`config.mk`:
```
export PLATFORM = ihp-sg13g2
export DESIGN_NAME = spi_master_ctrl
export DESIGN_NICKNAME = d
export VERILOG_FILES = /design/src/rtl/spi_master_ctrl.sv
export SDC_FILE = /design/constraint.sdc
export NUM_CORES = 1
export LEC_CHECK = 0
export ABC_AREA = 0
export BUFFER_PORTS_ARGS = -buffer_cell sg13g2_buf_2
export CORE_MARGIN = 20
export CORE_UTILIZATION = 25
export CTS_CLUSTER_DIAMETER = 50
export DETAILED_ROUTE_END_ITERATION = 6
export HOLD_SLACK_MARGIN = 0.12
export PLACE_DENSITY = 0.51
export SYNTH_ARGS = -nofsm -noshare
export SYNTH_HDL_FRONTEND = slang
export SYNTH_SLANG_ARGS = --single-unit
```
`constraint.sdc`:
```
create_clock -name clk -period 1.4 [get_ports clk]
set_input_delay 0.07 -clock clk [delete_from_list [all_inputs] [get_ports clk]]
set_output_delay 0.07 -clock clk [all_outputs]
set_load 0.005 [all_outputs]
```
`src/rtl/spi_master_ctrl.sv`:
```
// SPI master sequencer for the m-bit slave datapath.
// Each frame has m data SCLK edges followed by one load edge. On the load edge LOAD=1 and MOSI=0.
// MISO is shifted in just before edges 2..m+1. SCLK is a dedicated flop, so it is glitch-free.
module spi_master_ctrl #(
  parameter int unsigned m   = 12,
  parameter int unsigned DIV = 4
) (
  input  logic         clk,
  input  logic         clr_n,
  input  logic         st,
  input  logic [m-1:0] MTX_DAT,
  output logic [m-1:0] MRX_DAT,
  output logic         SCLK,
  output logic         MOSI,
  output logic         LOAD,
  input  logic         MISO,
  output logic         busy,
  output logic         done
);

  localparam int unsigned CW = $clog2(m + 1);
  localparam int unsigned DW = (DIV > 1) ? $clog2(DIV) : 1;
  localparam logic [CW-1:0] BitLast = CW'(m);
  localparam logic [DW-1:0] DivLast = DW'(DIV - 1);

  typedef enum logic [1:0] {StIdle, StLow, StHigh, StFin} state_e;

  state_e        r_state;
  logic [m-1:0]  r_tx_sr;
  logic [m-1:0]  r_rx_sr;
  logic [m-1:0]  r_mrx;
  logic [CW-1:0] r_bit_cnt;
  logic [DW-1:0] r_div_cnt;
  logic          r_sclk;
  logic          r_load;
  logic          r_busy;
  logic          r_done;
  logic          w_half_end;

  assign w_half_end = (r_div_cnt == DivLast);

  // The TX shifter holds only zeros outside the data edges, so its MSB is MOSI directly.
  // This covers idle, the load edge, FIN, and the period after a reset.
  assign MOSI    = r_tx_sr[m-1];
  assign SCLK    = r_sclk;
  assign LOAD    = r_load;
  assign busy    = r_busy;
  assign done    = r_done;
  assign MRX_DAT = r_mrx;

  // Frame sequencer: all state and registered pin outputs advance together.
  always_ff @(posedge clk or negedge clr_n) begin
    if (!clr_n) begin
      r_state   <= StIdle;
      r_tx_sr   <= '0;
      r_rx_sr   <= '0;
      r_mrx     <= '0;
      r_bit_cnt <= '0;
      r_div_cnt <= '0;
      r_sclk    <= 1'b0;
      r_load    <= 1'b0;
      r_busy    <= 1'b0;
      r_done    <= 1'b0;
    end else begin
      r_done <= 1'b0;
      unique case (r_state)
        StIdle: begin
          if (st) begin
            r_tx_sr   <= MTX_DAT;
            r_bit_cnt <= '0;
            r_div_cnt <= '0;
            r_busy    <= 1'b1;
            r_state   <= StLow;
          end
        end
        StLow: begin
          if (w_half_end) begin
            r_div_cnt <= '0;
            r_sclk    <= 1'b1;
            // The first edge has no preceding MISO bit of interest.
            if (r_bit_cnt != '0) begin
              r_rx_sr <= {r_rx_sr[m-2:0], MISO};
            end
            r_state <= StHigh;
          end else begin
            r_div_cnt <= r_div_cnt + 1'b1;
          end
        end
        StHigh: begin
          if (w_half_end) begin
            r_div_cnt <= '0;
            r_sclk    <= 1'b0;
            if (r_bit_cnt == BitLast) begin
              r_load  <= 1'b0;
              r_state <= StFin;
            end else begin
              r_tx_sr   <= {r_tx_sr[m-2:0], 1'b0};
              r_bit_cnt <= r_bit_cnt + 1'b1;
              // Raise LOAD for the low phase that precedes the load edge.
              r_load    <= (r_bit_cnt == (BitLast - 1'b1));
              r_state   <= StLow;
            end
          end else begin
            r_div_cnt <= r_div_cnt + 1'b1;
          end
        end
        StFin: begin
          r_mrx   <= r_rx_sr;
          r_done  <= 1'b1;
          r_busy  <= 1'b0;
          r_state <= StIdle;
        end
        default: r_state <= StIdle;
      endcase
    end
  end

endmodule
```
==> reports/metrics.yaml, run 1 <==
status:
  run_status: "complete, no violations"
worst_setup_path:
  cp_top_family: "simple AND/OR/NAND/NOR gates"
  end_kind: "flip-flop"
  crit_type: "reg2reg"
  crit_fanout: 8
  cpPeakStageDelay_ps: 260
  start_kind: "flip-flop"
  slowest_stage: "dfrbpq_1"
  reg2reg_slack_ps: 180
  path_cells: "nor2b_2 -> nand4_1 -> nand2_2 -> buf_4 -> mux2_1"
  reg2reg_depth: 5
  critPathRequiredTime_ps: 1510
  r2r-start: "r_state[1]"
  rr_endpoint: "r_tx_sr[8]"
  arrival_ps: 1340
  critical_path_buf_inv_count: 1
global_routing:
  overflow: 0
  track_usage_pct: 3.31
  antenna_found_initial: 0
  grt_pass1_vias: 1564
  grt_pass1_wl_um: 9860
  grt_max_degree: 9
placed_design:
  gp_congestion: 0.465
  io_buffers: 32
  dp_slack_ps: 187
  dp_cells: 212
  dpl_cell_area_mm2: 0.00425
  post-dp-hpwl_um: 4630
route:
  vias: 1371
  avgRoutedWirePerCell_um: 26.6
  wl_um: 6130
  wl_metal3_um: 2870
  wl_metal2_um: 3250
  drt_pass1_iterations: 4
  metal4_length_um: 3
  viasPerCell: 5.96
  antenna_left: 0
  drc: 0
  drt_first_iter_violations: 38
cts:
  cts-hold-fix-buffers: 7
  ctsResizeCount: 0
  htreeDepth: 3
  tritoncts: "done"
  clk_path_buf_depth: 2
  clock_latency_ps: 230
  cts_buffers: 9
  clk_pin_slew_ps: 50
  cts_setup_buffers: 0
  cts_root_buf: "buf_4"
  cts_sinks: 48
sta:
  max_freq_ghz: 0.817
  whs_ps: 128
  maxSlewViolCount: 0
  skew_ps: 4.20
  finalCriticalPeriod_ps: 1220
  setup_violations: 0
  rsz0062_at_grt: "false"
  setup_tns_ps: 0
  worst_slew_pin_slew_ps: 218
  drv_fanout: 0
  fin_crit_sh_pct: 87.4
  max_slew_margin_pct: 91.3
  hold_violations: 0
  finalWorstSetupSlack_ps: 176
die:
  die_x_um: 165
  start_util_pct: 25.8
  taps: 0
  die_area_mm2: 0.0271
  fp.dieH_um: 165
  boundaryPins: 33
  fp-row-count: 32
  core_area_mm2: 0.0150
power_and_ir_drop:
  p_switching_uw: 771
  power.density_mw_per_mm2: 847
  p_leak_nw: 680
  internal_power_mw: 3.07
  pwr-share-seq_pct: 65.8
  pwr-share-comb_pct: 20.5
  ir_drop_v: 0.00926
  clock_power_share_pct: 13.7
  swShare_pct: 20.1
  power_mw: 3.84
job:
  maxCapViolCount: 0
layout:
  nFillCells: 990
  mostFrequentLayoutCells: "48 x dfrbpq_1, 47 x mux2_1, 34 x buf_2"
  stdcell_count: 230
  num_antenna_cells: 0
  fin_area_mm2: 0.00453
  syn_to_final_growth_pct: 16.9
  fin_util_pct: 30.1
  nets: 248
  drive_above_1_share_pct: 21.7
  final_common_cell: "dfrbpq_1"
synth:
  avgSynthCellArea_um2: 23.8
  yosys.area.top_type_share_pct: 60.7
  ys_types: 26
  syn-cell-area_mm2: 0.00388
  yosysWarningCount: 1
  yosys-top-cells-area: "dfrbpq_1 61%, mux2_1 22%, o21ai_1 2.1%, nand2_1 1.5%, buf_8 1.2%"
  yosysTopAreaCell: "dfrbpq_1"
  ys_seq_area_share_pct: 60.7
  synth_seq_cells: 48
  synth_nets: 179
  synth_cells: 163
worst_hold_path:
  hold_path.class: "in2reg"
  worstHoldStart: "MTX_DAT[1]"
  hold_depth: 3
  min_to: "r_tx_sr[1]"
==> worst min-delay path, cell delays in order <==
cell	delay, ps
buf_2	50
mux2_1	80
mux2_1	90
==> final cells by class <==
class / count / area [µm²] / area share, %
Sequential cell: 48 / 2350 / 51.9
Multi-Input combinational cell: 103 / 1400 / 30.9
Timing Repair Buffer: 65 / 622 / 13.7
Clock buffer: 9 / 131 / 2.88
Inverter: 5 / 27.2 / 0.601
==> routing by layer <==
metal   up-vias  part of all wire [%]  track usage [%]
Metal5        -                     0                0
Metal4        0                 0.049                0
Metal3        2                    47             5.47
Metal2      620                    53             8.04
Metal1      749                     -                -
==> how the worst max path moves through the flow <==
| stage | startpoint | endpoint | depth (start not counted) |
|---|---|---|---|
| 2_1_floorplan | r_state[1] | r_bit_cnt[0] | 5 |
| 3_3_place_gp | r_state[1] | r_tx_sr[11] | 5 |
| 3_5_place_dp | r_state[1] | r_tx_sr[8] | 5 |
| 4_1_cts | r_state[1] | r_tx_sr[8] | 5 |
| 5_1_grt | r_state[1] | r_tx_sr[6] | 5 |
| 6_report | r_state[1] | r_tx_sr[8] | 5 |
==> state kept, by name (all words and copies together) (netlist names) <==
| signal | flops |
|---|---|
| r_div_cnt | 2 |
| MRX_DAT | 12 |
| r_tx_sr | 12 |
| LOAD | 1 |
| SCLK | 1 |
| busy | 1 |
| r_rx_sr | 12 |
| r_state | 2 |
| r_bit_cnt | 4 |
| done | 1 |
==> cell families (layout without fill, tap and decap cells) <==
logic type,count (synthesis),in the layout,synth area share [%]
AOI/OAI and AO/OA,17,17,4.35
xor gates and xnor gates,1,1,0.375
buffers and inverters,12,79,3.23
DFF,48,48,60.7
muxes,48,48,22.5
and+or+nand+nor,37,37,8.85
==> synth_stat cells <==
| master | instances |
|---|---|
| nand2_2 | 2 |
| buf_2 | 4 |
| nand3_1 | 2 |
| inv_1 | 5 |
| nand2_1 | 8 |
| buf_4 | 1 |
| a21o_1 | 2 |
| nand4_1 | 2 |
| nor2b_1 | 4 |
| mux2_1 | 47 |
| buf_8 | 2 |
| nor4_1 | 2 |
| o21ai_1 | 9 |
| a21oi_2 | 1 |
| dfrbpq_1 | 48 |
| xor2_1 | 1 |
| a22oi_1 | 1 |
| nand2b_1 | 3 |
| and2_1 | 3 |
| nor2b_2 | 1 |
| nor4_2 | 1 |
| a21oi_1 | 4 |
| mux2_2 | 1 |
| or4_1 | 1 |
| nor3_1 | 2 |
| nor2_1 | 6 |
==> power groups by stage <==
stage / Clock [mW] / Sequential, mW / Combinational, mW
finish: 0.526 / 2.52 / 0.788
global route: 0.604 / 2.55 / 0.880
CTS: 0.554 / 2.53 / 0.810
detailed placement: 0 / 2.56 / 0.787
global placement: 0 / 2.56 / 0.786
floorplan: 0 / 2.50 / 0.597
Power figures use the tool's default switching activity.
==> inputs of run 2 (changes only) <==
CORE_UTILIZATION = 56   (was 25)
PLACE_DENSITY = 0.9   (was 0.51)
==> reports/metrics.yaml, run 2 (synthesis gave the netlist of run 1 again) <==
cts:
  tritoncts: "done"
  cts_root_buf: "buf_4"
  cts_sinks: 48
  htreeDepth: 3
  cts_buffers: 9
  clk_pin_slew_ps: 40
  clk_path_buf_depth: 2
  clock_latency_ps: 220
  ctsResizeCount: 0
power_and_ir_drop:
  p_leak_nw: 166
  power.density_mw_per_mm2: 868
  ir_drop_v: 0.00267
route:
  drt_pass1_iterations: 4
  viasPerCell: 6.38
  drc: 0
  avgRoutedWirePerCell_um: 27.0
  metal4_length_um: 136
  drt_first_iter_violations: 99
  vias: 1371
  wl_metal3_um: 2250
  wl_metal2_um: 3420
  antenna_left: 0
  wl_um: 5810
worst_setup_path:
  r2r-start: "r_state[1]"
  critPathRequiredTime_ps: 1510
  reg2reg_slack_ps: 160
  rr_endpoint: "r_tx_sr[4]"
  crit_type: "reg2reg"
  reg2reg_depth: 5
  start_kind: "flip-flop"
  arrival_ps: 1350
  crit_fanout: 8
  end_kind: "flip-flop"
sta:
  fin_crit_sh_pct: 88.3
  worst_slew_pin_slew_ps: 296
  max_freq_ghz: 0.809
  setup_violations: 0
  finalCriticalPeriod_ps: 1240
  hold_violations: 0
  maxSlewViolCount: 0
  rsz0062_at_grt: "false"
  setup_tns_ps: 0
  finalWorstSetupSlack_ps: 163
  max_slew_margin_pct: 88.2
  skew_ps: 2.40
  drv_fanout: 0
global_routing:
  track_usage_pct: 5.41
  grt_pass1_vias: 1414
  overflow: 0
  antenna_found_initial: 0
  grt_max_degree: 9
  grt_pass1_wl_um: 9220
placed_design:
  dp_slack_ps: 177
  post-dp-hpwl_um: 4480
  gp_congestion: 0.515
  io_buffers: 32
layout:
  final_common_cell: "dfrbpq_1"
  mostFrequentLayoutCells: "48 x dfrbpq_1, 47 x mux2_1, 36 x buf_2"
  syn_to_final_growth_pct: 13.2
  num_antenna_cells: 0
  drive_above_1_share_pct: 24.2
  nFillCells: 295
  nets: 233
worst_hold_path:
  worstHoldStart: "MTX_DAT[7]"
  hold_path.class: "in2reg"
  min_to: "r_tx_sr[7]"
  hold_depth: 3
die:
  die_x_um: 123
  fp.dieH_um: 123
  boundaryPins: 33
  core_area_mm2: 0.00655
  start_util_pct: 59.1
  fp-row-count: 21
  die_area_mm2: 0.0152
  taps: 0
status:
  run_status: "complete, no violations"
job:
  maxCapViolCount: 0
## run 2: cell types whose count changed in the layout (fill, tap and decap cells not counted), sizes merged
cell	before	now
buf	65	54
dlygate4sd3	9	5
## run 2: through the flow
stage	util, %	hold slack, ps	cell area [µm²]	total power [mW]	instances
after floorplan	-	167	3880	3.10	163
after global placement	63.7	265	4180	3.28	201
after detailed placement	63.7	264	4180	3.33	201
after CTS	66.7	121	4370	3.83	214
after global routing	67.0	121	4390	3.96	215
final	67.0	127	4390	3.81	215
## run 2: worst max path at each step
stage / slack [ps] / start / depth (start not counted) / end
floorplan: 420 / r_state[1] / 5 / r_bit_cnt[0]
global placement: 200 / r_div_cnt[1] / 4 / r_rx_sr[11]
detailed placement: 180 / r_state[1] / 5 / r_tx_sr[8]
CTS: 160 / r_state[1] / 5 / r_tx_sr[4]
global route: 70 / r_state[1] / 5 / r_tx_sr[7]
finish: 160 / r_state[1] / 5 / r_tx_sr[4]
## run 2: layout make-up
cell class              instances  area, µm²  area share [%]
flip-flops and latches         48       2350            53.6
inverters                       5       27.2           0.620
repair buffers                 50        481            11.0
multi-input cells             103       1400            31.9
clock buffers                   9        131            2.98
## run 2: power by group
group | internal (mW) | total [mW] | switching, mW
Sequential | 2.36 | 2.53 | 0.167
Clock | 0.236 | 0.504 | 0.268
Combinational | 0.457 | 0.777 | 0.321
Total | 3.05 | 3.81 | 0.756
## run 2: worst max-delay path, cell delays in order, from the launching register on
cell and delay, ps:
dfrbpq_1 260, nor2b_2 180, nand4_1 200, nand2_2 160
buf_4 160, mux2_1 160
## run 2: per-layer routing
metal | GRT usage [%] | part of all wire, %
Metal5 | 0 | 0
Metal4 | 0 | 2.3
Metal3 | 7.24 | 39
Metal2 | 15.5 | 59
## run 2: timing repair
action / in CTS / in global routing
setup buffers: 0 / 0
endpoints found under the hold margin: 7 / 1
hold buffers: 4 / 1
==> inputs of run 3 (changes only) <==
CORE_ASPECT_RATIO = 0.6   (was not set)
PLACE_DENSITY = 0.85   (was 0.9)
==> reports/metrics.yaml, run 3 (synthesis gave the netlist of run 1 again) <==
worst_setup_path:
  crit_type: "reg2reg"
  end_kind: "flip-flop"
  start_kind: "flip-flop"
  critPathRequiredTime_ps: 1520
  arrival_ps: 1330
  crit_fanout: 8
route:
  metal4_length_um: 64
  wl_metal3_um: 2670
  viasPerCell: 6.35
  drt_pass1_iterations: 4
  antenna_left: 0
  drc: 0
  vias: 1428
  wl_um: 6160
  drt_first_iter_violations: 62
  wl_metal2_um: 3430
  avgRoutedWirePerCell_um: 27.4
placed_design:
  gp_congestion: 0.482
  post-dp-hpwl_um: 4570
  dp_slack_ps: 214
  dp_cells: 205
  io_buffers: 32
die:
  taps: 0
  start_util_pct: 59.9
  fp.dieH_um: 104
  die_x_um: 147
  boundaryPins: 33
  fp-row-count: 16
  die_area_mm2: 0.0154
  core_area_mm2: 0.00647
global_routing:
  grt_pass1_vias: 1542
  track_usage_pct: 5.84
  use_metal4_pct: 0
  grt_pass1_wl_um: 9950
  grt_use_metal3_pct: 9.49
  grt_use_metal2_pct: 14.5
  antenna_found_initial: 0
  grt_max_degree: 9
  busiest_layer: "Metal2"
  overflow: 0
cts:
  clock_latency_ps: 230
  cts_setup_buffers: 0
  cts_root_buf: "buf_4"
  clk_path_buf_depth: 2
  cts_buffers: 9
  htreeDepth: 3
  clk_pin_slew_ps: 50
  tritoncts: "done"
  cts_sinks: 48
power_and_ir_drop:
  swShare_pct: 20.5
  p_switching_uw: 792
  internal_power_mw: 3.07
  ir_drop_v: 0.00459
  pwr-share-comb_pct: 21.0
  p_leak_nw: 157
  power.density_mw_per_mm2: 852
  clock_power_share_pct: 13.5
  pwr-share-seq_pct: 65.5
sta:
  max_slew_margin_pct: 85.5
  fin_crit_sh_pct: 86.7
  setup_tns_ps: 0
  skew_ps: 4.65
  drv_fanout: 0
  maxSlewViolCount: 0
  finalCriticalPeriod_ps: 1210
  worst_slew_pin_slew_ps: 365
  rsz0062_at_grt: "false"
  hold_violations: 0
  setup_violations: 0
  finalWorstSetupSlack_ps: 186
  max_freq_ghz: 0.824
layout:
  final_common_cell: "dfrbpq_1"
  drive_above_1_share_pct: 22.7
  nFillCells: 273
  num_antenna_cells: 0
  nets: 243
  mostFrequentLayoutCells: "48 x dfrbpq_1, 47 x mux2_1, 34 x buf_2"
  syn_to_final_growth_pct: 17.1
  stdcell_count: 225
status:
  run_status: "complete, no violations"
worst_hold_path:
  hold_path.class: "in2reg"
job:
  maxCapViolCount: 0
[run 3: final cells by class]
| cell class | instances | area [µm²] | share of cell area (%) |
|---|---|---|---|
| sequential | 48 | 2350 | 51.8 |
| inverter | 5 | 27.2 | 0.600 |
| timing repair buffer | 60 | 630 | 13.9 |
| clock buffer | 9 | 131 | 2.88 |
| multi-input combinational | 103 | 1400 | 30.8 |
[run 3: worst paths after layout]
kind | start | end | slack, ps | cells after the start
max in group asynchronous | clr_n | r_tx_sr[6] | 460 | 4
hold / removal | MTX_DAT[11] | r_tx_sr[11] | 150 | 3
hold reg to reg | LOAD | LOAD | 310 | 2
setup reg to reg | r_state[1] | r_tx_sr[9] | 190 | 5
setup / recovery | r_state[1] | r_tx_sr[9] | 190 | 5
min in group asynchronous | clr_n | r_rx_sr[2] | 450 | 2
[run 3: metal layers]
layer / vias up / part of all wire [%]
Metal4: 0 / 1.0
Metal3: 23 / 43
Metal1: 739 / -
Metal5: - / 0
Metal2: 666 / 56
[run 3: what timing repair did]
| item | CTS | global route |
|---|---|---|
| hold endpoints to repair | 13 | 3 |
| resized for setup | 0 | 0 |
| hold buffers | 8 | 3 |
[run 3: power by group through the flow]
stage                     Sequential [mW]  Clock (mW)  Combinational (mW)
after CTS                            2.53       0.529               0.813
after detailed placement             2.56           0               0.788
after global routing                 2.56       0.578               0.891
final                                2.53       0.521               0.812
after global placement               2.53           0               0.755
after floorplan                      2.50           0               0.597
[run 3: stage by stage]
stage               utilization (%)  hold slack (ps)  power [mW]  area (µm²)
floorplan                         -              167        3.10        3880
global placement               65.3              272        3.29        4230
detailed placement             65.3              260        3.35        4230
CTS                            69.3              120        3.87        4490
global route                   70.1              128        4.03        4540
finish                         70.1              147        3.86        4540
[run 3: worst max-delay path: stages (launching register included)]
cell and delay, ps:
dfrbpq_1 260, nor2b_2 190, nand4_1 200, nand2_2 160, buf_8 120, mux2_1 170
